[src/rtl/wwfa_input_requester_if.sv]
// rtl/wwfa_input_requester_if.sv - signal bundle between a WWFA input requester and its surroundings
// Purpose: groups descriptor push, arbiter request/answer, payload and crossbar signals.
// Signals: work; desc_valid/desc_ready/desc_addr/desc_len; answer0..answer3 (3b: [2]=no grant,
//   [1:0]=winning input); req/addr; pay_valid/pay_ready/pay_data; xb_data/xb_valid; busy; fifo_count.
// Modports: master = the requester, slave = the environment driving it.
interface wwfa_input_requester_if #(
  parameter int DATA_W     = 4,
  parameter int LEN_W      = 4,
  parameter int FIFO_DEPTH = 4
);
  localparam int CNT_W = $clog2(FIFO_DEPTH) + 1;

  logic              work;
  logic              desc_valid;
  logic              desc_ready;
  logic [1:0]        desc_addr;
  logic [LEN_W-1:0]  desc_len;
  logic [2:0]        answer0;
  logic [2:0]        answer1;
  logic [2:0]        answer2;
  logic [2:0]        answer3;
  logic              req;
  logic [1:0]        addr;
  logic              pay_valid;
  logic              pay_ready;
  logic [DATA_W-1:0] pay_data;
  logic [DATA_W-1:0] xb_data;
  logic              xb_valid;
  logic              busy;
  logic [CNT_W-1:0]  fifo_count;

  modport master (
    input  work, desc_valid, desc_addr, desc_len,
    input  answer0, answer1, answer2, answer3,
    input  pay_valid, pay_data,
    output desc_ready, req, addr, pay_ready, xb_data, xb_valid, busy, fifo_count
  );

  modport slave (
    output work, desc_valid, desc_addr, desc_len,
    output answer0, answer1, answer2, answer3,
    output pay_valid, pay_data,
    input  desc_ready, req, addr, pay_ready, xb_data, xb_valid, busy, fifo_count
  );
endinterface

[src/rtl/wwfa_input_requester.sv]
// rtl/wwfa_input_requester.sv - input-port requester for the 4x4 wavefront crossbar arbiter
// Purpose: queues packet descriptors, requests the destination output, waits for its own grant
//   on that output's answer bus, streams len+1 payload words onto the crossbar, then releases.
// Ports: clk - rising-edge clock; reset - asynchronous active-high clear;
//   bus (master modport) - descriptor push, request/answer, payload in, crossbar out, status.
module wwfa_input_requester #(
  parameter int PORT_ID    = 0,
  parameter int DATA_W     = 4,
  parameter int LEN_W      = 4,
  parameter int FIFO_DEPTH = 4,
  parameter int TIMEOUT    = 15
) (
  input  logic                  clk,
  input  logic                  reset,
  wwfa_input_requester_if.master bus
);
  localparam int PTR_W  = $clog2(FIFO_DEPTH);
  localparam int CNT_W  = PTR_W + 1;
  // The wait counter only ever holds 0..TIMEOUT-1 before it is cleared.
  localparam int WAIT_W = (TIMEOUT < 2) ? 1 : $clog2(TIMEOUT);

  typedef enum logic [2:0] {
    S_IDLE,
    S_REQ,
    S_BACKOFF,
    S_SEND,
    S_RELEASE
  } state_t;

  state_t            state_q, state_d;
  logic [1:0]        fifo_addr_q [FIFO_DEPTH];
  logic [1:0]        fifo_addr_d [FIFO_DEPTH];
  logic [LEN_W-1:0]  fifo_len_q  [FIFO_DEPTH];
  logic [LEN_W-1:0]  fifo_len_d  [FIFO_DEPTH];
  logic [PTR_W-1:0]  rd_ptr_q, rd_ptr_d;
  logic [PTR_W-1:0]  wr_ptr_q, wr_ptr_d;
  logic [CNT_W-1:0]  count_q, count_d;
  logic [1:0]        addr_q, addr_d;
  logic [LEN_W-1:0]  word_cnt_q, word_cnt_d;
  logic [WAIT_W-1:0] wait_q, wait_d;

  logic             full, empty, push, pop, desc_ready, grant, xb_valid;
  logic [2:0]       sel_answer;
  logic [1:0]       head_addr;
  logic [LEN_W-1:0] head_len;

  assign full       = (count_q == CNT_W'(FIFO_DEPTH));
  assign empty      = (count_q == '0);
  assign pop        = (state_q == S_RELEASE);
  // The slot freed by the pop is immediately reusable, so a push in the
  // release cycle is accepted even when the FIFO is full.
  assign desc_ready = !full || pop;
  assign push       = bus.desc_valid && desc_ready;
  assign head_addr  = fifo_addr_q[rd_ptr_q];
  assign head_len   = fifo_len_q[rd_ptr_q];

  always_comb begin
    sel_answer = bus.answer0;
    case (addr_q)
      2'd1:    sel_answer = bus.answer1;
      2'd2:    sel_answer = bus.answer2;
      2'd3:    sel_answer = bus.answer3;
      default: sel_answer = bus.answer0;
    endcase
  end

  assign grant = bus.work && !sel_answer[2] && (sel_answer[1:0] == 2'(PORT_ID));

  // Descriptor FIFO; the head stays in place until its packet completes.
  always_comb begin
    fifo_addr_d = fifo_addr_q;
    fifo_len_d  = fifo_len_q;
    wr_ptr_d    = wr_ptr_q;
    rd_ptr_d    = rd_ptr_q;
    count_d     = count_q;
    if (push) begin
      fifo_addr_d[wr_ptr_q] = bus.desc_addr;
      fifo_len_d[wr_ptr_q]  = bus.desc_len;
      wr_ptr_d              = wr_ptr_q + PTR_W'(1);
    end
    if (pop) begin
      rd_ptr_d = rd_ptr_q + PTR_W'(1);
    end
    case ({push, pop})
      2'b10:   count_d = count_q + CNT_W'(1);
      2'b01:   count_d = count_q - CNT_W'(1);
      default: count_d = count_q;
    endcase
  end

  always_comb begin
    state_d    = state_q;
    addr_d     = addr_q;
    word_cnt_d = word_cnt_q;
    wait_d     = wait_q;
    case (state_q)
      S_IDLE: begin
        if (!empty) begin
          state_d = S_REQ;
          addr_d  = head_addr;
          wait_d  = '0;
        end
      end
      S_REQ: begin
        if (grant) begin
          state_d    = S_SEND;
          word_cnt_d = head_len;
          wait_d     = '0;
        end else if ((TIMEOUT != 0) && (int'(wait_q) == TIMEOUT - 1)) begin
          state_d = S_BACKOFF;
          wait_d  = '0;
        end else begin
          wait_d = wait_q + WAIT_W'(1);
        end
      end
      S_BACKOFF: begin
        state_d = S_REQ;
        wait_d  = '0;
      end
      S_SEND: begin
        if (bus.pay_valid) begin
          if (word_cnt_q == '0) begin
            state_d = S_RELEASE;
          end else begin
            word_cnt_d = word_cnt_q - LEN_W'(1);
          end
        end
      end
      S_RELEASE: begin
        state_d = S_IDLE;
      end
      default: begin
        state_d = S_IDLE;
      end
    endcase
  end

  always_ff @(posedge clk or posedge reset) begin
    if (reset) begin
      state_q    <= S_IDLE;
      rd_ptr_q   <= '0;
      wr_ptr_q   <= '0;
      count_q    <= '0;
      addr_q     <= '0;
      word_cnt_q <= '0;
      wait_q     <= '0;
      for (int i = 0; i < FIFO_DEPTH; i++) begin
        fifo_addr_q[i] <= '0;
        fifo_len_q[i]  <= '0;
      end
    end else begin
      state_q     <= state_d;
      rd_ptr_q    <= rd_ptr_d;
      wr_ptr_q    <= wr_ptr_d;
      count_q     <= count_d;
      addr_q      <= addr_d;
      word_cnt_q  <= word_cnt_d;
      wait_q      <= wait_d;
      fifo_addr_q <= fifo_addr_d;
      fifo_len_q  <= fifo_len_d;
    end
  end

  // Payload passes straight through in SEND so a word reaches the crossbar in the cycle it is offered.
  assign xb_valid       = (state_q == S_SEND) && bus.pay_valid;
  assign bus.xb_valid   = xb_valid;
  assign bus.xb_data    = xb_valid ? bus.pay_data : {DATA_W{1'b0}};
  assign bus.pay_ready  = (state_q == S_SEND);
  assign bus.req        = (state_q == S_REQ) || (state_q == S_SEND);
  assign bus.addr       = addr_q;
  assign bus.busy       = (state_q != S_IDLE);
  assign bus.desc_ready = desc_ready;
  assign bus.fifo_count = count_q;
endmodule

[src/flat_wrapper.sv]
// flat-port wrapper written by rule: the top's interface ports become plain ports
module wwfa_input_requester_flat 
#(
  parameter int PORT_ID    = 0,
  parameter int DATA_W     = 4,
  parameter int LEN_W      = 4,
  parameter int FIFO_DEPTH = 4,
  parameter int TIMEOUT    = 15
)
  (clk, reset, bus_work, bus_desc_valid, bus_desc_addr, bus_desc_len, bus_answer0, bus_answer1, bus_answer2, bus_answer3, bus_pay_valid, bus_pay_data, bus_desc_ready, bus_req, bus_addr, bus_pay_ready, bus_xb_data, bus_xb_valid, bus_busy, bus_fifo_count);
  wwfa_input_requester_if #(.DATA_W(DATA_W), .LEN_W(LEN_W), .FIFO_DEPTH(FIFO_DEPTH)) bus_i ();
  input  logic clk;
  input  logic reset;
  input wire logic [$bits(bus_i.work)-1:0] bus_work;
  input wire logic [$bits(bus_i.desc_valid)-1:0] bus_desc_valid;
  input wire logic [$bits(bus_i.desc_addr)-1:0] bus_desc_addr;
  input wire logic [$bits(bus_i.desc_len)-1:0] bus_desc_len;
  input wire logic [$bits(bus_i.answer0)-1:0] bus_answer0;
  input wire logic [$bits(bus_i.answer1)-1:0] bus_answer1;
  input wire logic [$bits(bus_i.answer2)-1:0] bus_answer2;
  input wire logic [$bits(bus_i.answer3)-1:0] bus_answer3;
  input wire logic [$bits(bus_i.pay_valid)-1:0] bus_pay_valid;
  input wire logic [$bits(bus_i.pay_data)-1:0] bus_pay_data;
  output wire logic [$bits(bus_i.desc_ready)-1:0] bus_desc_ready;
  output wire logic [$bits(bus_i.req)-1:0] bus_req;
  output wire logic [$bits(bus_i.addr)-1:0] bus_addr;
  output wire logic [$bits(bus_i.pay_ready)-1:0] bus_pay_ready;
  output wire logic [$bits(bus_i.xb_data)-1:0] bus_xb_data;
  output wire logic [$bits(bus_i.xb_valid)-1:0] bus_xb_valid;
  output wire logic [$bits(bus_i.busy)-1:0] bus_busy;
  output wire logic [$bits(bus_i.fifo_count)-1:0] bus_fifo_count;
  assign bus_i.work = bus_work;
  assign bus_i.desc_valid = bus_desc_valid;
  assign bus_i.desc_addr = bus_desc_addr;
  assign bus_i.desc_len = bus_desc_len;
  assign bus_i.answer0 = bus_answer0;
  assign bus_i.answer1 = bus_answer1;
  assign bus_i.answer2 = bus_answer2;
  assign bus_i.answer3 = bus_answer3;
  assign bus_i.pay_valid = bus_pay_valid;
  assign bus_i.pay_data = bus_pay_data;
  assign bus_desc_ready = bus_i.desc_ready;
  assign bus_req = bus_i.req;
  assign bus_addr = bus_i.addr;
  assign bus_pay_ready = bus_i.pay_ready;
  assign bus_xb_data = bus_i.xb_data;
  assign bus_xb_valid = bus_i.xb_valid;
  assign bus_busy = bus_i.busy;
  assign bus_fifo_count = bus_i.fifo_count;
  wwfa_input_requester #(.PORT_ID(PORT_ID), .DATA_W(DATA_W), .LEN_W(LEN_W), .FIFO_DEPTH(FIFO_DEPTH), .TIMEOUT(TIMEOUT)) u_core (.clk(clk), .reset(reset), .bus(bus_i));
endmodule
[config.mk]
export PLATFORM = asap7
export DESIGN_NAME = wwfa_input_requester_flat
export DESIGN_NICKNAME = d
export VERILOG_FILES = /design/src/rtl/wwfa_input_requester_if.sv /design/src/rtl/wwfa_input_requester.sv /design/src/flat_wrapper.sv
export SDC_FILE = /design/constraint.sdc
export NUM_CORES = 1
export LEC_CHECK = 0
export ABC_CLOCK_PERIOD_IN_PS = 220
export BUFFER_PORTS_ARGS = -buffer_cell BUFx4_ASAP7_75t_R
export CAP_MARGIN = 20
export CORE_MARGIN = 1
export CORE_UTILIZATION = 50
export CORNER = BC
export DETAILED_ROUTE_END_ITERATION = 10
export PLACE_DENSITY = 0.72
export SYNTH_ARGS = -nofsm -noshare
export SYNTH_HDL_FRONTEND = slang
export SYNTH_SLANG_ARGS = --single-unit
[constraint.sdc]
# times in ps, capacitances in fF
create_clock -name clk -period 220 [get_ports clk]
set_input_delay 55 -clock clk [delete_from_list [all_inputs] [get_ports clk]]
set_output_delay 55 -clock clk [all_outputs]
set_load 5 [all_outputs]
==> impl_metrics.env, run 1 <==
export IMPL_fmax_ghz=4.360
export IMPL_wl_m2_um=294
export IMPL_grt_pass1_vias=2491
export IMPL_power_share_sequential_pct=31.2
export IMPL_core_area_um2=71.86
export IMPL_synth_compound_area_share_pct=20.50
export IMPL_drt_iter0_drc=62
export IMPL_m3WireLength_um=380
export IMPL_crit_required_ps=165
export IMPL_swShare_pct=38.22
export IMPL_nNetsFinal=405
export IMPL_finalSetupTns_ps=-40.33
export IMPL_violations="negative setup slack"
export IMPL_die_y_um=10.67
export IMPL_drv_cap=0
export IMPL_io_buffer_count=40
export IMPL_layout_common_cells="DFFASRHQNx1 (44), TIEHIx1 (44), NAND2x1 (38)"
export IMPL_dr_pass1_iters=4
export IMPL_cp_data_arrival_time_ps=174
export IMPL_clk_pin_slew_ps=29
export IMPL_route_m4_wl_um=77
export IMPL_crit_buf_inv=3
export IMPL_via_per_inst=6.317
export IMPL_worst_pin_slew_ps=102.3
export IMPL_grt_max_degree=45
export IMPL_critPathTopFamily="flip-flops"
export IMPL_synth_fa_ha_area_share_pct=0
export IMPL_wire_per_inst_um=1.735
export IMPL_drv_slew=0
export IMPL_ys_seq_area_share_pct=44.43
export IMPL_max_vdd_ir_drop_mv=7.008
export IMPL_critPathCaptureType="primary output"
export IMPL_initial_core_util_pct=52.24
export IMPL_insertion_delay_ps=40
export IMPL_min_period_ps=229.4
export IMPL_async_reset_ff_share_pct=100.0
export IMPL_startpoint_type="flip-flop"
export IMPL_synthDistinctLibCells=29
export IMPL_place_area_um2=44.86
export IMPL_numCtsBuffers=5
export IMPL_power_internal_w=0.001240
export IMPL_synth_comb_area_leader="simple AND/OR/NAND/NOR gates"
export IMPL_diodes=0
export IMPL_num_fill_cells=394
export IMPL_p_comb_share_pct=60.4
export IMPL_slew_headroom_pct=68.03
export IMPL_cpPeakStageDelay_ps=49
export IMPL_cts_tree="built"
export IMPL_finalSetupViolations=7
export IMPL_final_area_um2=48.25
export IMPL_grt_use_total_pct=7.839
export IMPL_drive_gt1_share_pct=40.63
export IMPL_hold_viol_final=0
export IMPL_clock_sinks=44
export IMPL_synth_cells=268
export IMPL_grt_ovfl_total=0
export IMPL_multi_input_area_um2=18.08
export IMPL_die_area_um2=113.7
export IMPL_syn_to_final_growth_pct=28.50
export IMPL_leakagePower_nw=27.00
export IMPL_place_hpwl_um=511.9
export IMPL_htree_levels=2
export IMPL_routed_wl_um=765
export IMPL_drc=0
export IMPL_yosys_warnings=1
export IMPL_grt_pass1_wl_mm=1.149
export IMPL_worstSetupPathType="reg -> out"
export IMPL_avgSynthCellArea_um2=0.1401
export IMPL_synth_seq_cells=44
export IMPL_p_clk_share_pct=8.4
export IMPL_power_w=0.002007
export IMPL_status="finished, violations left"
export IMPL_crit_chain="INVx2 -> OR3x1 -> INVx2 -> AND3x1 -> BUFx6f"
export IMPL_hold_path_class="in -> reg"
export IMPL_num_vias=2786
export IMPL_cts_hold_buf=0
export IMPL_clk_root_buffer_cell="BUFx2"
export IMPL_p_switching_w=0.0007671
export IMPL_ios=41
export IMPL_synth_simple_area_share_pct=22.25
export IMPL_syn_area_um2=37.54
export IMPL_crit_slowest_cell="DFFASRHQNx1"
export IMPL_synthFlopType="DFFASRHQNx1"
export IMPL_clock_path_buffers=2
export IMPL_critical_path_most_common_cell="INVx2"
export IMPL_row_count=31
export IMPL_synth_xor_area_share_pct=4.272
export IMPL_gp_congestion=0.5467
export IMPL_drtAntennaViolNets=0
export IMPL_critPathMaxFanout=6
export IMPL_finalWorstSetupSlack_ps=-9.378
export IMPL_fin_skew_ps=3.674
export IMPL_die_x_um=10.67
export IMPL_regArea_um2=16.68
export IMPL_p_per_area_nw_per_um2=41600
export IMPL_final_period_utilization_pct=104.3
export IMPL_rsz0062_at_grt="true"
-- cell families after synthesis --
group / count (synthesis)
buffers and inverters: 52
flip-flops: 44
AO/OA/AOI/OAI: 70
XOR/XNOR: 10
AND/OR/NAND/NOR: 91
other: 1
-- cell type report --
type,count,area share [%]
Tie cell,44,3.989
Timing Repair Buffer,68,14.75
Sequential cell,44,34.57
Clock buffer,7,1.390
Inverter,41,3.929
Tap cell,62,3.747
Multi-Input combinational cell,174,37.47
Clock inverter,1,0.1511
-- through the flow --
stage	std cells	utilization (%)	setup WS (ps)	hold WS (ps)
after floorplan	311	-	11.21	40.34
after global placement	412	62.43	18.48	43.75
after detailed placement	412	62.43	18.09	44.41
after CTS	430	65.45	-10.33	33.16
after global routing	441	67.13	-15.09	31.13
final	441	67.13	-9.378	33.56
-- Yosys cell counts (6+ instances only) --
cell type / instances / share of area (%)
OR3x1: 8 / 1.9
DFFASRHQNx1: 44 / 44
INVx1: 38 / 4.4
OA21x2: 28 / 7.6
OR4x1: 8 / 2.2
XNOR2x2: 9 / 3.8
NAND2x1: 38 / 8.9
AND3x1: 12 / 2.8
NOR2x1: 6 / 1.4
OA211x2: 17 / 5.3
AND2x2: 6 / 1.4
BUFx6f: 7 / 2.7
AO21x1: 13 / 3.0
-- state kept, by name (all words and copies together) (netlist names) --
register,cells
u_core.wr_ptr_q,2
u_core.bus.fifo_count,3
u_core.fifo_addr_q,8
u_core.wait_q,4
u_core.bus.addr,2
u_core.word_cnt_q,4
u_core.fifo_len_q,16
u_core.state_q,3
u_core.rd_ptr_q,2
-- metal layers --
layer / part of all wire (%) / up-vias / GRT usage, %
M7: 0 / - / 0
M6: 0 / 0 / 0
M5: 1.7 / 0 / 1.575
M4: 10 / 13 / 2.560
M3: 50 / 147 / 15.25
M2: 38 / 1536 / 19.00
M1: - / 1090 / -
-- power groups by stage --
stage | clock network [W] | logic (W) | registers (W)
after floorplan | 0 | 0.000926 | 0.000625
after global placement | 0 | 0.00106 | 0.000637
final | 0.000168 | 0.00121 | 0.000627
after global routing | 0.000177 | 0.00126 | 0.000636
after CTS | 0.000169 | 0.00115 | 0.000624
after detailed placement | 0 | 0.00106 | 0.000641
-- timing repair --
| action | 4_1_cts | 5_1_grt |
|---|---|---|
| pin swaps | 4 | 7 |
| gates cloned | 0 | 3 |
| endpoints found under the hold margin | 0 | 0 |
| setup buffers | 10 | 8 |
| gates resized for setup | 20 | 6 |
| setup endpoints to repair | 9 | 32 |
-- worst paths after layout --
| kind | start | to | slack, ps | depth (start not counted) |
|---|---|---|---|---|
| worst min-delay path | bus_desc_len[3] | u_core.fifo_len_q[15] | 34 | 2 |
| worst min register to register | u_core.bus.addr[1] | u_core.bus.addr[1] | 45 | 1 |
| min in group asynchronous | reset | u_core.wait_q[1] | 45 | 3 |
| max in group asynchronous | reset | u_core.fifo_len_q[12] | 148 | 3 |
| worst max-delay path | u_core.state_q[2] | bus_xb_data[1] | -9 | 5 |
| worst max register to register | u_core.state_q[1] | u_core.fifo_len_q[3] | 5 | 8 |
No activity file was read; power rests on OpenSTA's default activity.
==> run 2, diff against run 1 <==
BUFFER_PORTS_ARGS = not set   (was -buffer_cell BUFx4_ASAP7_75t_R)
DONT_BUFFER_PORTS = 1   (was not set)
MAX_ROUTING_LAYER = M5   (was not set)
PLACE_DENSITY = 0.68   (was 0.72)
==> run 2 against run 1 <==
The run still ends with negative setup slack unresolved. Register-to-register slack hardly changed. Sequential share of layout area grew 3.9 points. Sequential cell count unchanged. Clock skew rose by 0.61 ps. Power decreased by 7.2%. First-iteration DRC count is 52% higher. Critical endpoint unchanged. Largest power group unchanged.
==> impl_metrics.env, run 2 (same netlist as run 1, synthesis figures left out) <==
export IMPL_io_buffer_count=0
export IMPL_worstSetupPathType="reg -> out"
export IMPL_wire_per_inst_um=1.813
export IMPL_drive_gt1_share_pct=34.53
export IMPL_drv_cap=0
export IMPL_worst_r2r_cell_count=7
export IMPL_clock_sinks=44
export IMPL_nNetsFinal=359
export IMPL_crit_required_ps=165
export IMPL_insertion_delay_ps=41
export IMPL_numCtsBuffers=5
export IMPL_status="finished, violations left"
export IMPL_dr_pass1_iters=3
export IMPL_finalSetupViolations=4
export IMPL_num_vias=2593
export IMPL_ff2ff_setup_slack_ps=4
export IMPL_grt_pass1_wl_mm=1.130
export IMPL_fmax_ghz=4.461
export IMPL_grt_max_degree=45
export IMPL_holdPathStages=1
export IMPL_whs_ps=14.26
export IMPL_cts_hold_buf=0
export IMPL_critPathMaxFanout=6
export IMPL_grt_use_total_pct=10.20
export IMPL_worstReg2RegEnd="u_core.fifo_addr_q[0]"
export IMPL_drt_iter0_drc=94
export IMPL_critPathCaptureType="primary output"
export IMPL_clock_path_buffers=2
export IMPL_top_register="u_core.fifo_len_q"
export IMPL_min_period_ps=224.2
export IMPL_worst_pin_slew_ps=121.9
export IMPL_die_x_um=10.67
export IMPL_max_vdd_ir_drop_mv=8.323
export IMPL_grt_ovfl_total=0
export IMPL_final_period_utilization_pct=101.9
export IMPL_routed_wl_um=716
export IMPL_htree_levels=2
export IMPL_drv_slew=0
export IMPL_syn_to_final_growth_pct=15.45
export IMPL_min_to="u_core.fifo_addr_q[1]"
export IMPL_largest_reg_flops=16
export IMPL_drc=0
export IMPL_startpoint_type="flip-flop"
export IMPL_slew_headroom_pct=61.90
export IMPL_finalWorstSetupSlack_ps=-4.173
export IMPL_clk_root_buffer_cell="BUFx2"
export IMPL_hold_path_class="in -> reg"
export IMPL_place_hpwl_um=542.4
export IMPL_leakagePower_nw=22.36
export IMPL_drtAntennaViolNets=0
export IMPL_row_count=31
export IMPL_hp_start="bus_desc_addr[1]"
export IMPL_num_fill_cells=394
export IMPL_rsz0062_at_grt="true"
export IMPL_initial_core_util_pct=52.24
export IMPL_hold_viol_final=0
export IMPL_die_y_um=10.67
export IMPL_clk_pin_slew_ps=29
export IMPL_route_m4_wl_um=75
export IMPL_place_area_um2=41.22
export IMPL_ios=41
export IMPL_wl_m2_um=264
export IMPL_core_area_um2=71.86
export IMPL_top_regs="u_core.fifo_len_q: 16 flops, u_core.fifo_addr_q: 8 flops"
export IMPL_die_area_um2=113.7
export IMPL_gp_congestion=0.6082
export IMPL_rr_startpoint="u_core.state_q[1]"
export IMPL_final_area_um2=43.35
export IMPL_p_per_area_nw_per_um2=42980
export IMPL_violations="negative setup slack"
export IMPL_m3WireLength_um=361
export IMPL_via_per_inst=6.565
export IMPL_grt_pass1_vias=2331
export IMPL_layout_common_cells="DFFASRHQNx1 (44), TIEHIx1 (44), NAND2x1 (38)"
export IMPL_cts_tree="built"
export IMPL_cp_data_arrival_time_ps=169
export IMPL_fin_skew_ps=4.283
export IMPL_crit_start="u_core.state_q[0]"
export IMPL_diodes=0
[run 2: changes by cell type in the layout (fill, tap and decap cells not counted), sizes merged]
cell / before / now
BUF: 75 / 32
OR4: 15 / 12
[run 2: worst max path at each step]
stage / end / slack (ps)
3_3_place_gp: u_core.fifo_len_q[11] / 22
5_1_grt: bus_xb_data[3] / -9
2_1_floorplan: bus_xb_data[0] / 11
6_report: bus_xb_data[1] / -4
4_1_cts: bus_xb_data[2] / -5
3_5_place_dp: u_core.fifo_len_q[10] / 20
[run 2: critical path, cell delays in order (launching register included)]
cell,delay (ps)
DFFASRHQNx1,58
OR3x1,30
INVx2,15
AND3x4,26
[run 2: area by class of cell]
cell class	instances	area (µm²)	area share [%]
clock buffer	7	0.6124	1.413
timing repair buffer	25	2.187	5.045
clock inverter	1	0.08748	0.2018
tap	62	1.808	4.171
multi-input combinational	171	18.14	41.84
tie	44	1.925	4.440
sequential	44	16.68	38.48
inverter	41	1.910	4.406
[run 2: where the power goes]
part	switching [W]	internal, W
Combinational	0.000516	0.000563
Sequential	0.000120	0.000504
Clock	0.0000996	0.0000603
Total	0.000736	0.00113
[run 2: through the flow]
step                      worst slack (ps)  setup TNS, ps  std cells  util [%]  power [W]
final                               -4.173         -16.48        395     60.32   0.001863
after global routing                -9.497         -47.60        395     60.32   0.001920
after CTS                           -4.911         -19.41        391     59.79   0.001840
after detailed placement             20.16              0        377     57.35   0.001649
after global placement               22.37              0        377     57.35   0.001640
after floorplan                      11.21              0        311         -   0.001552
[run 2: per-layer routing]
metal,global-route usage [%],vias to the layer above,part of all wire (%)
M4,3.137,15,10
M2,16.77,1437,37
M3,16.63,152,50
M5,1.500,0,1.8
M1,-,989,-
M6,-,0,0
M7,-,-,0
[run 2: timing repair]
action	4_1_cts	5_1_grt
setup buffers	6	4
pin swaps	1	2
endpoints found under the setup margin	8	8
gates resized for setup	12	2
==> run 3, diff against run 2 <==
CORE_UTILIZATION = 55   (was 50)
PLACE_DENSITY = 0.73   (was 0.68)
==> run 3 against run 2 <==
Sequential share of layout area is essentially flat. First-iteration DRC count shrank 13%. Critical endpoint is now bus_xb_data[0]. Combinational power is essentially flat. Highest routed layer unchanged. The flow still finishes with violations (negative setup slack). Routed wire length shrank 3.9%. Register-to-register slack gained 7 ps. Clock power is essentially flat.
==> impl_metrics.env, run 3 (same netlist as run 1, synthesis figures left out) <==
export IMPL_status="finished, violations left"
export IMPL_violations="negative setup slack"
export IMPL_whs_ps=15.47
export IMPL_fin_skew_ps=4.445
export IMPL_die_x_um=10.26
export IMPL_htree_levels=2
export IMPL_clk_root_buffer_cell="BUFx2"
export IMPL_rr_startpoint="u_core.state_q[1]"
export IMPL_route_m4_wl_um=57
export IMPL_drv_slew=0
export IMPL_worst_pin_slew_ps=106.9
export IMPL_multi_input_area_um2=18.12
export IMPL_largest_reg_flops=16
export IMPL_clock_sinks=44
export IMPL_slew_headroom_pct=66.60
export IMPL_rsz0062_at_grt="true"
export IMPL_cp_data_arrival_time_ps=170
export IMPL_layout_common_cells="DFFASRHQNx1 (44), TIEHIx1 (44), NAND2x1 (38)"
export IMPL_numCtsBuffers=5
export IMPL_final_cells=392
export IMPL_die_area_um2=105.3
export IMPL_wl_m2_um=267
export IMPL_routed_wl_um=688
export IMPL_dp_slack_ps=10.09
export IMPL_min_to="u_core.fifo_addr_q[1]"
export IMPL_wire_per_inst_um=1.755
export IMPL_num_fill_cells=379
export IMPL_drc=0
export IMPL_nNetsFinal=359
export IMPL_p_per_area_nw_per_um2=42980
export IMPL_crit_required_ps=165
export IMPL_ios=41
export IMPL_power_w=0.001863
export IMPL_critPathMaxFanout=7
export IMPL_grt_max_degree=45
export IMPL_clk_pin_slew_ps=28
export IMPL_syn_to_final_growth_pct=15.42
export IMPL_final_period_utilization_pct=102.5
export IMPL_grt_use_total_pct=10.35
export IMPL_worstSetupPathType="reg -> out"
export IMPL_fmax_ghz=4.435
export IMPL_holdPathStages=1
export IMPL_min_period_ps=225.5
export IMPL_worst_r2r_cell_count=6
export IMPL_leakagePower_nw=22.37
export IMPL_hold_viol_final=0
export IMPL_ff2ff_setup_slack_ps=11
export IMPL_dr_pass1_iters=4
export IMPL_drtAntennaViolNets=0
export IMPL_die_y_um=10.26
export IMPL_core_area_um2=66.48
export IMPL_drive_gt1_share_pct=34.04
export IMPL_cts_hold_buf=0
export IMPL_grt_pass1_wl_mm=1.108
export IMPL_top_regs="u_core.fifo_len_q: 16 flops, u_core.fifo_addr_q: 8 flops"
export IMPL_critPathCaptureType="primary output"
export IMPL_placed_cells=372
export IMPL_startpoint_type="flip-flop"
export IMPL_finalWorstSetupSlack_ps=-5.479
export IMPL_cts_tree="built"
export IMPL_hp_start="bus_desc_addr[1]"
export IMPL_worstReg2RegEnd="u_core.fifo_len_q[15]"
export IMPL_drt_iter0_drc=82
export IMPL_hold_path_class="in -> reg"
export IMPL_io_buffer_count=0
export IMPL_diodes=0
export IMPL_insertion_delay_ps=40
export IMPL_max_vdd_ir_drop_mv=8.713
export IMPL_regArea_um2=16.68
export IMPL_top_layer="M5"
export IMPL_grt_pass1_vias=2321
export IMPL_place_hpwl_um=492.8
export IMPL_num_vias=2560
export IMPL_m3WireLength_um=350
export IMPL_top_register="u_core.fifo_len_q"
export IMPL_initial_core_util_pct=56.47
export IMPL_gp_congestion=0.6018
export IMPL_finalSetupViolations=5
export IMPL_drv_cap=0
export IMPL_grt_ovfl_total=0
export IMPL_clock_path_buffers=2
export IMPL_via_per_inst=6.531
export IMPL_row_count=30
==> run 3: cell count changes in the layout (fill, tap and decap cells not counted) <==
cell / change
BUFx8: +1
AND3x1: +1
INVx2: +1
BUFx6f: +1
INVx3: -1
BUFx2: -1
BUFx3: -1
AND3x2: -1
INVx4: -1
==> run 3: layer usage <==
metal  global-route usage, %  vias to the layer above
M5                     1.674                        0
M3                     16.29                      145
M2                     18.25                     1413
M7                         -                        -
M4                     2.545                       14
M1                         -                      988
M6                         -                        0
==> run 3: worst max path at each step <==
stage                                  from                     to  slack, ps  depth (start not counted)
after floorplan           u_core.state_q[2]         bus_xb_data[0]         11                          5
after detailed placement  u_core.state_q[1]  u_core.fifo_len_q[15]         10                          5
after global placement    u_core.state_q[1]  u_core.fifo_addr_q[5]         14                          5
after CTS                 u_core.state_q[0]         bus_xb_data[2]         -7                          4
final                     u_core.state_q[0]         bus_xb_data[0]         -5                          4
after global routing      u_core.state_q[0]         bus_xb_data[2]        -12                          4
==> run 3: final cells by class <==
cell class | instances | share of cell area, %
tie | 44 | 4.441
multi-input combinational | 171 | 41.82
clock buffer | 7 | 1.649
inverter | 41 | 4.374
timing repair buffer | 25 | 5.182
sequential | 44 | 38.49
tap | 60 | 4.038
==> run 3: timing repair <==
item,4_1_cts,5_1_grt
pin swaps,0,1
setup buffers,8,5
setup endpoints to repair,8,8
resized for setup,13,0
cloned,0,0
==> run 3: worst max-delay path, stage by stage, from the launching register on <==
cell	delay (ps)
DFFASRHQNx1	47
BUFx6f	18
OR3x1	24
INVx2	14
AND3x4	25
==> run 3: metrics by stage <==
| step | setup TNS [ps] | util, % | instance area (µm²) |
|---|---|---|---|
| 2_1_floorplan | 0 | - | 39.42 |
| 3_3_place_gp | 0 | 61.51 | 40.90 |
| 3_5_place_dp | 0 | 61.51 | 40.90 |
| 4_1_cts | -33.09 | 64.52 | 42.89 |
| 5_1_grt | -66.82 | 65.18 | 43.33 |
| 6_report | -25.20 | 65.18 | 43.33 |
==> run 3: report_power, final <==
part	internal (W)	switching [W]
Sequential	0.000504	0.000120
Clock	0.0000717	0.0000917
Combinational	0.000567	0.000508
